File: src/rtl/cpu57_fetch_unit_pkg.sv
// cpu57_fetch_unit_pkg: instruction layout, opcodes and fetch FSM states shared by the cpu57 fetch path
package cpu57_fetch_unit_pkg;
    localparam int INSTR_BYTES = 10;
    localparam int OFF_OPCODE = 0;
    localparam int OFF_RD = 1;
    localparam int OFF_RS1 = 2;
    localparam int OFF_RS2 = 3;
    localparam int OFF_IMM = 4;
    localparam int IMM_BYTES = 6;
    localparam logic [7:0] OP_HALT = 8'hFF;
    localparam logic [7:0] OP_LOADI = 8'h12;
    localparam logic [7:0] OP_SUB = 8'h02;
    localparam logic [7:0] OP_MUL = 8'h03;
    localparam logic [7:0] OP_OUT = 8'h41;
    typedef enum logic [2:0] {S_REQ, S_WAIT, S_FULL, S_HALT, S_DRAIN} state_t;
endpackage

File: src/rtl/cpu57_instr_fifo.sv
// cpu57_instr_fifo: synchronous FIFO with flush; head reads as zero while empty
module cpu57_instr_fifo #(
    parameter int WIDTH = 8,
    parameter int DEPTH = 2,
    localparam int PW = DEPTH > 1 ? $clog2(DEPTH) : 1,
    localparam int CW = $clog2(DEPTH + 1)
) (
    input  logic             clk,
    input  logic             rst,
    input  logic             flush,
    input  logic             push,
    input  logic             pop,
    input  logic [WIDTH-1:0] wdata,
    output logic [WIDTH-1:0] rdata,
    output logic [CW-1:0]    count,
    output logic             empty
);
    logic [WIDTH-1:0] mem [DEPTH];
    logic [PW-1:0] rptr, wptr;
    logic do_push, do_pop;

    assign empty = count == '0;
    assign do_pop = pop && !empty;
    assign do_push = push && (count != CW'(DEPTH) || do_pop);
    assign rdata = empty ? '0 : mem[rptr];

    always_ff @(posedge clk)
        if (do_push) mem[wptr] <= wdata;

    always_ff @(posedge clk) begin
        if (rst || flush) begin
            rptr <= '0;
            wptr <= '0;
            count <= '0;
        end else begin
            if (do_push) wptr <= wptr == PW'(DEPTH - 1) ? '0 : wptr + 1'b1;
            if (do_pop) rptr <= rptr == PW'(DEPTH - 1) ? '0 : rptr + 1'b1;
            count <= count + CW'(do_push) - CW'(do_pop);
        end
    end
endmodule

File: src/rtl/cpu57_fetch_unit.sv
// cpu57_fetch_unit: byte-serial fetch of 10-byte instructions into a small queue,
// with redirect flush, in-flight byte draining and prefetch stop after HALT
module cpu57_fetch_unit
    import cpu57_fetch_unit_pkg::*;
#(
    parameter int ADDR_W = 16,
    parameter int DATA_W = 57,
    parameter int QDEPTH = 2,
    parameter logic [ADDR_W-1:0] RESET_PC = '0,
    parameter logic [7:0] HALT_OPCODE = OP_HALT
) (
    input  logic              clk,
    input  logic              rst,
    output logic              mem_req,
    output logic [ADDR_W-1:0] mem_addr,
    input  logic              mem_rvalid,
    input  logic [7:0]        mem_rdata,
    input  logic              redirect_valid,
    input  logic [ADDR_W-1:0] redirect_pc,
    output logic              instr_valid,
    input  logic              instr_ready,
    output logic [7:0]        instr_opcode,
    output logic [7:0]        instr_rd,
    output logic [7:0]        instr_rs1,
    output logic [7:0]        instr_rs2,
    output logic [DATA_W-1:0] instr_imm,
    output logic [ADDR_W-1:0] instr_pc,
    output logic              fetch_halted
);
    localparam int WIDTH = 32 + DATA_W + ADDR_W;
    localparam int CW = $clog2(QDEPTH + 1);

    state_t state;
    logic [ADDR_W-1:0] pc;
    logic [3:0] byte_idx;
    logic [7:0] asm_b [INSTR_BYTES-1];
    logic [CW-1:0] q_count;
    logic [WIDTH-1:0] q_wdata, q_rdata;
    logic [8*IMM_BYTES-1:0] imm;
    logic q_empty, last, enq, deq, halt_op, full_after;

    assign mem_req = state == S_REQ && !rst;
    assign mem_addr = pc + ADDR_W'(byte_idx);
    assign last = byte_idx == 4'(INSTR_BYTES - 1);
    assign enq = state == S_WAIT && mem_rvalid && last && !redirect_valid;
    assign deq = instr_valid && instr_ready;
    assign halt_op = asm_b[OFF_OPCODE] == HALT_OPCODE;
    assign full_after = q_count == CW'(QDEPTH - 1) && !deq;
    // byte 9 is taken straight off the bus so the enqueue happens on its arrival
    assign imm = {mem_rdata, asm_b[8], asm_b[7], asm_b[6], asm_b[5], asm_b[OFF_IMM]};
    assign q_wdata = {asm_b[OFF_OPCODE], asm_b[OFF_RD], asm_b[OFF_RS1], asm_b[OFF_RS2], DATA_W'(imm), pc};
    assign instr_valid = !q_empty;
    assign {instr_opcode, instr_rd, instr_rs1, instr_rs2, instr_imm, instr_pc} = q_rdata;

    cpu57_instr_fifo #(.WIDTH(WIDTH), .DEPTH(QDEPTH)) u_fifo (
        .clk(clk),
        .rst(rst),
        .flush(redirect_valid),
        .push(enq),
        .pop(deq),
        .wdata(q_wdata),
        .rdata(q_rdata),
        .count(q_count),
        .empty(q_empty)
    );

    always_ff @(posedge clk) begin
        if (rst) begin
            state <= S_REQ;
            pc <= RESET_PC;
            byte_idx <= '0;
            fetch_halted <= 1'b0;
        end else if (redirect_valid) begin
            pc <= redirect_pc;
            byte_idx <= '0;
            fetch_halted <= 1'b0;
            state <= (state == S_REQ || ((state == S_WAIT || state == S_DRAIN) && !mem_rvalid)) ? S_DRAIN : S_REQ;
        end else begin
            case (state)
                S_REQ: state <= S_WAIT;
                S_WAIT:
                    if (mem_rvalid && last) begin
                        pc <= pc + ADDR_W'(INSTR_BYTES);
                        byte_idx <= '0;
                        fetch_halted <= halt_op;
                        state <= halt_op ? S_HALT : full_after ? S_FULL : S_REQ;
                    end else if (mem_rvalid) begin
                        asm_b[byte_idx] <= mem_rdata;
                        byte_idx <= byte_idx + 1'b1;
                        state <= S_REQ;
                    end
                S_FULL: if (q_count != CW'(QDEPTH) || deq) state <= S_REQ;
                S_DRAIN: if (mem_rvalid) state <= S_REQ;
                default: ;
            endcase
        end
    end

    a_rvalid_expected: assert property (@(posedge clk) disable iff (rst)
        mem_rvalid |-> (state == S_WAIT || state == S_DRAIN));
endmodule

File: config.mk
export PLATFORM = ihp-sg13g2
export DESIGN_NAME = cpu57_fetch_unit
export DESIGN_NICKNAME = d
export VERILOG_FILES = /design/src/rtl/cpu57_fetch_unit_pkg.sv /design/src/rtl/cpu57_instr_fifo.sv /design/src/rtl/cpu57_fetch_unit.sv
export SDC_FILE = /design/constraint.sdc
export NUM_CORES = 1
export LEC_CHECK = 0
export ABC_AREA = 1
export BUFFER_PORTS_ARGS = -buffer_cell sg13g2_buf_2
export CORE_UTILIZATION = 60
export DETAILED_ROUTE_END_ITERATION = 10
export GPL_TIMING_DRIVEN = 0
export HOLD_SLACK_MARGIN = 0.08
export PLACE_DENSITY = 0.85
export SYNTH_ARGS = -nofsm -noshare
export SYNTH_HDL_FRONTEND = slang
export SYNTH_SLANG_ARGS = --single-unit
File: constraint.sdc
create_clock -name clk -period 2.8 [get_ports clk]
set_input_delay 0.42 -clock clk [delete_from_list [all_inputs] [get_ports clk]]
set_output_delay 0.42 -clock clk [all_outputs]
set_load 0.005 [all_outputs]
==> results.rst, run 1 <==
.. list-table::
   :header-rows: 1

   * - Metric
     - Value
   * - CP max stage delay
     - 0.41 ns
   * - Number of antenna diodes
     - 0
   * - Metal4 wire length
     - 2.946 mm
   * - Number of violations reported at the end of detailed-routing iteration 0
     - between 900 and 1000
   * - Routed Metal3 length
     - 24.85 mm
   * - Number of gates given a new drive strength after cts
     - 0
   * - Peak fanout along the critical path
     - 8
   * - Final HPWL DP
     - roughly 43 mm
   * - Final hold violation count
     - 0
   * - Tap cell instance count
     - 0
   * - Maximum achievable frequency
     - 0.4131 GHz
   * - Top-level I/O count
     - 153
   * - Number of antenna-violating nets in the routed design
     - 0
   * - PortBufs
     - approximately 140
   * - Number of buffers and inverters on the critical path
     - 8
   * - Synthesized netlist cell count
     - 1549
   * - Total clock buffers created by CTS
     - between 40 and 50
   * - Number of buffers added for setup after CTS
     - 0
   * - Setup repair after global routing missed its margin
     - no
   * - Total clock sinks
     - 293
   * - Critical path data required time
     - about 3.0 ns
   * - Total Routed Length
     - 56.71 mm
   * - Run status
     - complete, no violations
   * - Number of filler instances in the final layout
     - 1674
   * - Buffer levels on the longest clock path
     - 3
   * - Ratio of cells with drive above 1 in the final layout
     - 13.16%
   * - Die Ht
     - 239.8 um
   * - Clock input transition at the sequential cells of the worst setup and hold paths
     - 0.03 ns
   * - Average cell area after synthesis
     - 16.25 um2
   * - Ratio of total power to cell area
     - 298.5 nW/um2
   * - Residual overflow from global routing
     - 0
   * - Post-Route Setup TNS
     - 0 ns
   * - Category of the worst setup path launch point
     - flop
   * - Cell chain of the critical path
     - buf_4, nand3_1, nor3_2, nand2_2, nor2_2, inv_2, nor2_2, inv_2, nor2_2, buf_8, buf_16, buf_1, buf_8, buf_1, nand2_1, o21ai_1
   * - Initial Utilization
     - 61.43%
   * - Slew headroom
     - between 70 and 80%
   * - Maximum number of pins on one net before global-route repair
     - 9
   * - Antenna violations before repair
     - 0
   * - Worst min-delay path category
     - input pin to flop
   * - Dpl cell area
     - 29320 um2
   * - Tmin final
     - between 2 and 2.5 ns
   * - Die width
     - 239.8 um
   * - End-of-flow core utilization
     - 76.57%
   * - Aggregate global-route resource usage
     - 12.89%
   * - Clock latency of the later-clocked register in the worst-skew pair
     - 0.31 ns
   * - Period utilisation layout
     - 86.46%
   * - Max-cap violation count
     - 0
   * - Sequential share of the synthesized area
     - between 50% and 60%
   * - Most common library cell in the layout ignoring fill and taps
     - sg13g2_o21ai_1
   * - Detailed-router iteration count before antenna repair
     - 5
   * - Worst-path cell with the longest stage delay
     - sg13g2_buf_1
   * - Drt via density
     - between 5 and 6
   * - Die area
     - 57500 um2
   * - Final setup slack of the worst path
     - about 0.38 ns
   * - Worst IR Drop VDD
     - between 10 and 15 mV
   * - Signed area change from the synthesized netlist to the final layout
     - 24.65%
   * - TritonCTS clock tree
     - built
   * - Cell Area, Synth
     - 25170 um2
   * - Dominant delay contributor by cell family on the critical path
     - buffers and inverters
   * - Final slew viol count
     - 0
   * - Number of remaining DRC errors
     - 0
   * - Leakage component of the power
     - 0.8234 uW
   * - Routed length on Metal2
     - 28.86 mm
   * - Core region area
     - 40970 um2
   * - Mean routed wirelength per cell
     - 26.55 um
   * - Final Instance Area
     - 31370 um2
   * - Pins over their fanout limit
     - 0
   * - Count of vias placed by the detailed router
     - approximately 12000
   * - Net count reported at finish
     - 2163
   * - Final weighted congestion in routability-driven placement
     - 0.5400
   * - Arr. time, crit path
     - 2.58 ns
   * - Crit. End Element
     - flop
   * - Slew @ Worst Pin
     - 0.5256 ns
   * - Global-route wire length before repair
     - approximately 87 mm
   * - Via count of the first global-routing pass
     - 12270
   * - Highest-count cells in the layout ignoring fill and taps
     - sg13g2_o21ai_1 (369), sg13g2_dfrbpq_1 (293), sg13g2_tiehi (293)
   * - Buffer cell driving the clock tree root
     - sg13g2_buf_8
   * - Hold-fix buffers, CTS
     - 0
   * - Post-placement worst setup slack
     - 0.1955 ns
   * - Number of distinct library cells after synthesis
     - 34
   * - Finish-stage setup viols
     - 0
   * - YS warnings
     - 1
   * - Cell type with the highest occurrence count on the critical path
     - sg13g2_nor2_2
   * - Type of the worst setup path
     - flop to flop
   * - H-tree levels
     - 3
   * - Post-route clock skew
     - 0.005163 ns
   * - Post-synthesis sequential element count
     - slightly below 300
   * - Row count
     - 53
## per-layer routing
| layer | share of wire, % | track usage, % | vias to the layer above |
|---|---|---|---|
| Metal1 | - | - | 6109 |
| Metal5 | 0.088 | 0.03613 | - |
| Metal4 | 5.2 | 0.3792 | 4 |
| Metal2 | 51 | 32.56 | 5544 |
| Metal3 | 44 | 19.94 | 467 |
## state kept, by name, indices dropped and copies added, names as in the netlist, named ones only
register / cells
u_fifo.mem: 192
u_fifo.wptr: 1
fetch_halted: 1
byte_idx: 4
pc: 16
state: 3
u_fifo.count: 2
asm_b: 72
u_fifo.rptr: 1
## cell usage after synthesis (all sizes together)
library cell / number / share of area (%)
o21ai: 369 / 13
nand4: 2 / 0.087
a221oi: 3 / 0.17
nor2: 42 / 1.3
mux2: 7 / 0.50
inv: 216 / 4.7
and3: 2 / 0.10
tiehi: 1 / 0.029
a21o: 1 / 0.050
and2: 1 / 0.036
a22oi: 12 / 0.52
xnor2: 15 / 0.87
nor4: 2 / 0.087
nand3b: 1 / 0.050
nand2: 296 / 8.7
nor2b: 8 / 0.29
nand3: 18 / 0.65
nand2b: 2 / 0.072
dfrbpq: 293 / 57
a21oi: 122 / 4.4
nor3: 17 / 0.76
tielo: 1 / 0.029
buf: 115 / 6.1
xor2: 3 / 0.17
## stage by stage
stage                     hold WS [ns]  power, uW  instances
final                           0.2718       9362       2136
after CTS                       0.2557       9348       2136
after floorplan                 0.2628       5743       1849
after global placement          0.2714       5811       1990
after detailed placement        0.2824       5826       2086
after global routing            0.2566       9537       2136
## cell type report
cell class	count	area (um2)	share of cell area (%)
tie cells	302	2192	6.987
inverters	216	1194	3.806
multi-input cells	923	8074	25.74
clock buffers	50	2050	6.536
repair buffers	237	1976	6.299
plain buffers	115	1530	4.876
flip-flops and latches	293	14350	45.76
## kinds of logic (layout without fill, tap and decap cells)
group | count (synthesis) | in the layout | synth area share (%)
other cells | 2 | 302 | 0.05768
flops | 293 | 293 | 57.04
simple gates | 391 | 391 | 12.08
compound gates | 507 | 507 | 18.46
mux | 7 | 7 | 0.5047
xor+xnor | 18 | 18 | 1.038
buf+inv | 331 | 618 | 10.82
## worst paths after layout
check	startpoint	to	slack, ns	cells after the start
worst max-delay path	byte_idx[3]	u_fifo.mem[1][0]	0.38	16
worst min-delay path	rst	state[2]	0.27	2
worst max register to register	byte_idx[3]	u_fifo.mem[1][0]	0.38	16
worst min register to register	u_fifo.mem[0][66]	u_fifo.mem[0][66]	0.29	2
## where the power goes
group	total, uW	internal [uW]	switching, uW
Clock	3560	2330	1230
Sequential	5580	5540	37.7
Combinational	222	62.7	159
Total	9360	7930	1430
Power figures use the tool's default switching activity.
==> inputs of run 2 (changes only) <==
- ABC_AREA: 1 -> default
- CELL_PAD_IN_SITES_DETAIL_PLACEMENT: default -> 1
- CELL_PAD_IN_SITES_GLOBAL_PLACEMENT: default -> 2
- CORE_UTILIZATION: 60 -> 45
- PLACE_DENSITY: 0.85 -> 0.88
==> run 2 against run 1 <==
Net effect: die area is 28% higher; hold slack worse by 0.010 ns; setup slack worse by 0.053 ns; cell area is 0.85% lower; clock skew is 0.0099 ns higher; global-route usage is 3.6 points lower; via count is 24% lower; clock power hardly changed; critical endpoint is now u_fifo.mem[0][89]; largest cell class unchanged.
==> results.rst, run 2 <==
.. list-table::
   :header-rows: 1

   * - Metric
     - Value
   * - Largest area contributor in the netlist
     - sg13g2_dfrbpq_1
   * - Switching power share of the total
     - 14.67% (-0.60 points)
   * - Clock Power Share
     - 37.4% (-0.6 points)
   * - Final Instance Area
     - 31100 um2 (-0.85%)
   * - Row count
     - 62 (+17%)
   * - Net count reported at finish
     - 1772 (-18%)
   * - Drt via density
     - 5.297 (-6.7%)
   * - Final hold violation count
     - 0 (unchanged)
   * - Signed area change from the synthesized netlist to the final layout
     - 24.15%
   * - Flip-flop count of the largest register, all copies and words added
     - 192 (unchanged)
   * - Top-area cell type share of the netlist area
     - 57.30% (+0.26 points)
   * - Buffer cell driving the clock tree root
     - sg13g2_buf_8
   * - Buffer levels on the longest clock path
     - 3 (unchanged)
   * - Clock input transition at the sequential cells of the worst setup and hold paths
     - 0.03 ns (about the same)
   * - Run status
     - complete, no violations
   * - Maximum number of pins on one net before global-route repair
     - 9 (unchanged)
   * - Residual overflow from global routing
     - 0 (unchanged)
   * - Ratio of cells with drive above 1 in the final layout
     - 13.18% (+0.025 points)
   * - Pins over their fanout limit
     - 0 (unchanged)
   * - Worst min-delay path category
     - input pin to flop
   * - Dpl cell area
     - 29050 um2 (-0.91%)
   * - Hold-fix buffers, CTS
     - 0 (unchanged)
   * - Count of vias placed by the detailed router
     - 9244 (-24%)
   * - Max-cap violation count
     - 0 (unchanged)
   * - Total clock sinks
     - 293 (unchanged)
   * - Core region area
     - 55230 um2 (+35%)
   * - Cell with the most instances after synthesis
     - sg13g2_dfrbpq_1
   * - Mean routed wirelength per cell
     - 30.03 um (+13%)
   * - Tmin final
     - 2.474 ns (+0.05286 ns)
   * - Slew headroom
     - 84.04% (+5.0 points)
   * - Total Routed Length
     - 52.40 mm (-7.6%)
   * - Portion of total power attributed to sequential cells
     - 60.4% (+0.8 points)
   * - Primary flip-flop cell chosen by synthesis mapping
     - sg13g2_dfrbpq_1
   * - Final slew viol count
     - 0 (unchanged)
   * - Finish-stage setup viols
     - 0 (unchanged)
   * - Number of antenna-violating nets in the routed design
     - 0 (unchanged)
   * - Final weighted congestion in routability-driven placement
     - 0.5003 (-7.4%)
   * - Ratio of total power to cell area
     - 306.2 nW/um2 (+2.6%)
   * - Slew @ Worst Pin
     - 0.4003 ns (-0.1253 ns)
   * - TritonCTS clock tree
     - built
   * - Tap cell instance count
     - 0 (unchanged)
   * - Die width
     - 270.9 um (+13%)
   * - YS warnings
     - 1 (unchanged)
   * - Die area
     - 73410 um2 (+28%)
   * - CP max stage delay
     - 0.33 ns (-0.08 ns)
   * - Period utilisation layout
     - 88.35% (+1.9 points)
   * - Post-Route Setup TNS
     - 0 ns (unchanged)
   * - Global-route wire length before repair
     - 78.51 mm (-9.8%)
   * - Psw
     - 1397 uW (-2.3%)
   * - Final HPWL DP
     - 40.25 mm (-6.4%)
   * - Via count of the first global-routing pass
     - 10310 (-16%)
   * - Top cell types by occurrence after synthesis
     - sg13g2_dfrbpq_1 (293), sg13g2_mux2_1 (264), sg13g2_nand2_1 (120)
   * - Top-level I/O count
     - 153 (unchanged)
   * - Largest registers
     - u_fifo.mem (192), asm_b (72), pc (16)
   * - Cell chain of the critical path
     - buf_8, buf_1, nand3b_1, or4_1, buf_4, nor3_2, nor2b_2, buf_8, buf_16, buf_1, buf_16, buf_1, mux2_1
   * - Reg with most FFs
     - u_fifo.mem
   * - Maximum achievable frequency
     - 0.4042 GHz (-2.1%)
   * - Clock latency of the later-clocked register in the worst-skew pair
     - 0.31 ns (about the same)
   * - Average cell area after synthesis
     - 21.25 um2 (+31%)
   * - Number of buffers added for setup after CTS
     - 0 (unchanged)
   * - Critical path data required time
     - 2.99 ns (+0.03 ns)
   * - Highest-count cells in the layout ignoring fill and taps
     - sg13g2_dfrbpq_1 (293), sg13g2_tiehi (293), sg13g2_mux2_1 (264)
   * - Initial Utilization
     - 45.36% (-16 points)
   * - Number of distinct library cells after synthesis
     - 34 (unchanged)
   * - Type of the worst setup path
     - flop to flop
   * - Power share of the combinational group
     - 2.2% (-0.2 points)
   * - Leakage component of the power
     - 1.537 uW (+87%)
   * - Post-synthesis sequential element count
     - 293 (unchanged)
   * - Detailed-router iteration count before antenna repair
     - 4 (-1)
   * - Setup repair after global routing missed its margin
     - no
   * - Total clock buffers created by CTS
     - 46 (unchanged)
   * - Cell type with the highest occurrence count on the critical path
     - sg13g2_buf_1
   * - Cell Area, Synth
     - 25050 um2 (-0.45%)
   * - Die Ht
     - 270.9 um (+13%)
   * - Peak fanout along the critical path
     - 8 (unchanged)
   * - Crit. End Element
     - flop
   * - H-tree levels
     - 3 (unchanged)
   * - PortBufs
     - 141 (unchanged)
   * - Worst-path cell with the longest stage delay
     - sg13g2_buf_1
   * - Arr. time, crit path
     - 2.66 ns (+0.08 ns)
   * - Cell types occupying the most area after synthesis
     - sg13g2_dfrbpq_1 (57%), sg13g2_mux2_1 (19%), sg13g2_a21oi_1 (4.3%)
   * - Aggregate global-route resource usage
     - 9.318% (-3.6 points)
   * - Post-route clock skew
     - 0.01504 ns (+0.009874 ns)
   * - Number of remaining DRC errors
     - 0 (unchanged)
   * - Internal power consumption
     - 8124 uW (+2.4%)
   * - Antenna violations before repair
     - 0 (unchanged)
   * - Category of the worst setup path launch point
     - flop
   * - Number of violations reported at the end of detailed-routing iteration 0
     - 347 (-62%)
   * - Synthesized netlist cell count
     - 1179 (-24%)
   * - Sequential share of the synthesized area
     - 57.30% (+0.26 points)
   * - Number of gates given a new drive strength after cts
     - 0 (unchanged)
   * - Number of antenna diodes
     - 0 (unchanged)
   * - Worst IR Drop VDD
     - 4.689 mV (-63%)
[run 2: area by class of cell]
cell class / instances / area (um2)
Sequential cell: 293 / 14350
Multi-Input combinational cell: 757 / 9301
Timing Repair Buffer: 216 / 1823
Tie cell: 302 / 2192
Clock buffer: 50 / 2050
Inverter: 9 / 48.99
Buffer: 118 / 1334
Fill cell: 3436 / 24130
[run 2: per-layer routing]
| metal | share of wire (%) | GRT usage (%) | vias to the layer above | routed length, um |
|---|---|---|---|---|
| Metal1 | - | - | 5066 | - |
| Metal3 | 45 | 15.23 | 54 | 23470 |
| Metal2 | 54 | 22.58 | 4124 | 28400 |
| Metal4 | 1.0 | 0.1461 | 0 | 530 |
| Metal5 | 0 | 0 | - | 0 |
[run 2: final timing paths]
kind | to | slack, ns | start | cells after the start
worst min register to register | u_fifo.mem[0][36] | 0.32 | u_fifo.mem[0][36] | 1
worst max register to register | u_fifo.mem[0][89] | 0.33 | byte_idx[0] | 13
worst max-delay path | u_fifo.mem[0][89] | 0.33 | byte_idx[0] | 13
worst min-delay path | pc[1] | 0.26 | rst | 2
[run 2: power by group through the flow]
stage	registers [uW]	logic (uW)	clock network, uW
2_1_floorplan	5790	127	0
3_3_place_gp	5800	189	0
3_5_place_dp	5800	200	0
4_1_cts	5750	201	3600
5_1_grt	5760	235	3760
6_report	5760	206	3560
[run 2: cell families (layout without fill, tap and decap cells)]
logic type	Yosys count	in the layout	share of synthesized area, %
simple gates	311	311	10.48
flops	293	293	57.30
mux	264	264	19.12
compound gates	142	142	5.207
buf+inv	127	393	5.519
xor+xnor	40	40	2.318
other cells	2	302	0.05794
[run 2: per-stage QoR]
stage | setup WS (ns) | utilization, % | hold WS, ns | power [uW] | cells
5_1_grt | 0.06123 | 56.31 | 0.2154 | 9746 | 1745
3_5_place_dp | 0.3105 | 52.60 | 0.3100 | 6001 | 1695
4_1_cts | 0.2233 | 56.31 | 0.2310 | 9556 | 1745
3_3_place_gp | 0.8126 | 51.61 | 0.3027 | 5987 | 1620
2_1_floorplan | 1.264 | - | 0.2855 | 5918 | 1479
6_report | 0.3262 | 56.31 | 0.2617 | 9523 | 1745
[run 2: worst max-delay path, delay by kind of cell, from the launching register on]
kind | cells | cell delay [ns]
buffers and inverters | 8 | 1.30
AND/OR/NAND/NOR | 4 | 0.63
multiplexers | 1 | 0.23
flip-flops | 1 | 0.19
==> inputs of run 3 (changes only) <==
- CORE_UTILIZATION: 45 -> 42
- CTS_CLUSTER_DIAMETER: default -> 150
- PLACE_DENSITY: 0.88 -> 0.83
- clock period: 2.8 -> 2.7 ns (I/O delays scaled with it)
==> run 3 against run 2 <==
Net effect: hold slack lost 0.0026 ns; non-clock buffer count is the same; critical path depth shrank 4; clock skew shrank 0.0070 ns; global-route usage shrank 0.40 points; final cell count is the same; sequential power grew 3.6%; largest cell class unchanged; largest power group unchanged; highest routed layer unchanged.
==> results.rst, run 3 (same netlist as run 2, synthesis figures left out) <==
.. list-table::
   :header-rows: 1

   * - Metric
     - Value
   * - Worst min-delay path category
     - input pin to flop
   * - Hold-fix buffers, CTS
     - 0 (unchanged)
   * - Routed Metal3 length
     - 23.28 mm (-0.82%)
   * - Detailed-router iteration count before antenna repair
     - 4 (unchanged)
   * - Worst reg2reg setup slack
     - 0.37 ns (+0.04 ns)
   * - Reg2reg start
     - byte_idx[0]
   * - Post-placement worst setup slack
     - 0.1192 ns (-0.1913 ns)
   * - TritonCTS clock tree
     - built
   * - Worst r2r path cells
     - 13 (unchanged)
   * - PortBufs
     - 141 (unchanged)
   * - Ratio of cells with drive above 1 in the final layout
     - 13.24% (+0.057 points)
   * - Post-Route Setup TNS
     - 0 ns (unchanged)
   * - Peak fanout along the critical path
     - 8 (unchanged)
   * - Total Routed Length
     - 53.41 mm (+1.9%)
   * - Post-route clock skew
     - 0.008013 ns (-0.007024 ns)
   * - Number of violations reported at the end of detailed-routing iteration 0
     - 262 (-24%)
   * - Fin Hold WS
     - 0.2591 ns (-0.002584 ns)
   * - Number of filler instances in the final layout
     - 3730 (+8.6%)
   * - Leakage component of the power
     - 1.778 uW (+16%)
   * - Die width
     - 279.2 um (+3.1%)
   * - Mean routed wirelength per cell
     - 30.60 um (+1.9%)
   * - Number of antenna diodes
     - 0 (unchanged)
   * - Endpoint of the worst hold-timing path
     - pc[1]
   * - Maximum number of pins on one net before global-route repair
     - 9 (unchanged)
   * - Dpl cell area
     - 29050 um2 (unchanged)
   * - Aggregate global-route resource usage
     - 8.919% (-0.40 points)
   * - Total clock buffers created by CTS
     - 46 (unchanged)
   * - Slew headroom
     - 83.49% (-0.55 points)
   * - Arr. time, crit path
     - 1.97 ns (-0.69 ns)
   * - Die Ht
     - 279.2 um (+3.1%)
   * - Flip-flop count of the largest register, all copies and words added
     - 192 (unchanged)
   * - Die area
     - 77970 um2 (+6.2%)
   * - Buffer cell driving the clock tree root
     - sg13g2_buf_8
   * - Hold wc startpoint
     - rst
   * - Clock input transition at the sequential cells of the worst setup and hold paths
     - 0.03 ns (about the same)
   * - Setup repair after global routing missed its margin
     - no
   * - Ratio of total power to cell area
     - 317.6 nW/um2 (+3.7%)
   * - Clock latency of the later-clocked register in the worst-skew pair
     - 0.31 ns (about the same)
   * - Via count of the first global-routing pass
     - 10380 (+0.71%)
   * - Metal4 wire length
     - 676 um (+28%)
   * - Pins over their fanout limit
     - 0 (unchanged)
   * - Number of antenna-violating nets in the routed design
     - 0 (unchanged)
   * - Max-cap violation count
     - 0 (unchanged)
   * - Run status
     - complete, no violations
   * - Final weighted congestion in routability-driven placement
     - 0.4997 (-0.12%)
   * - Top-level I/O count
     - 153 (unchanged)
   * - Hold-critical path depth
     - 2 (unchanged)
   * - Endpoint of the lowest-slack register-to-register path
     - u_fifo.mem[0][64]
   * - Worst IR Drop VDD
     - 6.071 mV (+29%)
   * - Buffer levels on the longest clock path
     - 3 (unchanged)
   * - Tmin final
     - 2.375 ns
   * - H-tree levels
     - 3 (unchanged)
   * - Final setup slack of the worst path
     - 0.3247 ns (-0.001486 ns)
   * - Signed area change from the synthesized netlist to the final layout
     - 24.16% (about the same)
   * - Final Instance Area
     - 31100 um2 (about the same)
   * - Multi-input gate area in the final layout
     - 9301 um2 (unchanged)
   * - Residual overflow from global routing
     - 0 (unchanged)
   * - Final slew viol count
     - 0 (unchanged)
   * - Initial Utilization
     - 42.47% (-2.9 points)
   * - Reg with most FFs
     - u_fifo.mem
   * - Drt via density
     - 5.329 (+0.59%)
   * - Global-route wire length before repair
     - 79.10 mm (+0.75%)
   * - Slew @ Worst Pin
     - 0.4141 ns (+0.01380 ns)
   * - Count of vias placed by the detailed router
     - 9299 (+0.59%)
   * - Final hold violation count
     - 0 (unchanged)
   * - Critical path data required time
     - 2.30 ns (-0.69 ns)
   * - Finish-stage setup viols
     - 0 (unchanged)
   * - Final HPWL DP
     - 40.72 mm (+1.2%)
   * - Maximum achievable frequency
     - 0.4210 GHz
   * - Routed length on Metal2
     - 29.45 mm (+3.7%)
   * - Period utilisation layout
     - between 80% and 90%
   * - Highest-count cells in the layout ignoring fill and taps
     - sg13g2_dfrbpq_1 (293), sg13g2_tiehi (293), sg13g2_mux2_1 (264)
   * - Total clock sinks
     - 293 (unchanged)
   * - Core region area
     - 58990 um2 (+6.8%)
   * - Category of the worst setup path launch point
     - flop
   * - Largest registers
     - u_fifo.mem (192), asm_b (72), pc (16)
   * - Net count reported at finish
     - 1772 (unchanged)
   * - Number of remaining DRC errors
     - 0 (unchanged)
   * - Antenna violations before repair
     - 0 (unchanged)
   * - Crit. End Element
     - output port
   * - Tap cell instance count
     - 0 (unchanged)
   * - Register area
     - 14350 um2 (unchanged)
   * - Row count
     - 64 (+3.2%)
   * - Type of the worst setup path
     - flop to output port
[run 3: repair_timing]
item                                   in CTS  in global routing
setup endpoints to repair                   0                  4
resized for setup                           0                  1
setup buffers                               0                  0
endpoints found under the hold margin       0                  0
[run 3: how the worst max path moves through the flow]
stage | startpoint | to | cells after the start
after floorplan | mem_rvalid | u_fifo.mem[0][56] | 9
after global placement | u_fifo.count[0] | instr_rs1[2] | 7
after detailed placement | byte_idx[0] | u_fifo.mem[0][64] | 13
after CTS | byte_idx[0] | u_fifo.mem[0][64] | 13
after global routing | u_fifo.count[0] | instr_rs1[7] | 9
final | u_fifo.count[0] | instr_rs1[7] | 9
[run 3: through the flow]
step	power [uW]	std cells	utilization, %
after global placement	6211	1620	48.33
after CTS	9905	1745	52.73
final	9880	1745	52.73
after floorplan	6137	1479	-
after global routing	10100	1745	52.73
after detailed placement	6223	1695	49.25
[run 3: power by group]
part / internal, uW / switching, uW
Clock: 2420 / 1280
Combinational: 68.3 / 144
Sequential: 5940 / 24.8
Total: 8430 / 1450
[run 3: area by class of cell]
type / count / share of cell area [%]
buffer: 118 / 4.287
tie: 302 / 7.047
inverter: 9 / 0.1575
clock buffer: 50 / 6.592
sequential: 293 / 46.15
timing repair buffer: 216 / 5.868
multi-input combinational: 757 / 29.90
[run 3: worst max-delay path, cell delays in order (launching register included)]
cell and delay [ns]:
sg13g2_dfrbpq_1 0.16, sg13g2_buf_1 0.12, sg13g2_nor2_1 0.07, sg13g2_buf_1 0.26
sg13g2_buf_1 0.20, sg13g2_buf_1 0.23, sg13g2_buf_1 0.18, sg13g2_buf_1 0.23
sg13g2_a21oi_1 0.11, sg13g2_buf_2 0.10
[run 3: layer usage]
layer   GRT usage, %  vias up  part of all wire, %
Metal3         14.24       58                   44
Metal5             0        -                    0
Metal2         22.08     4183                   55
Metal1             -     5058                    -
Metal4       0.08841        0                  1.3
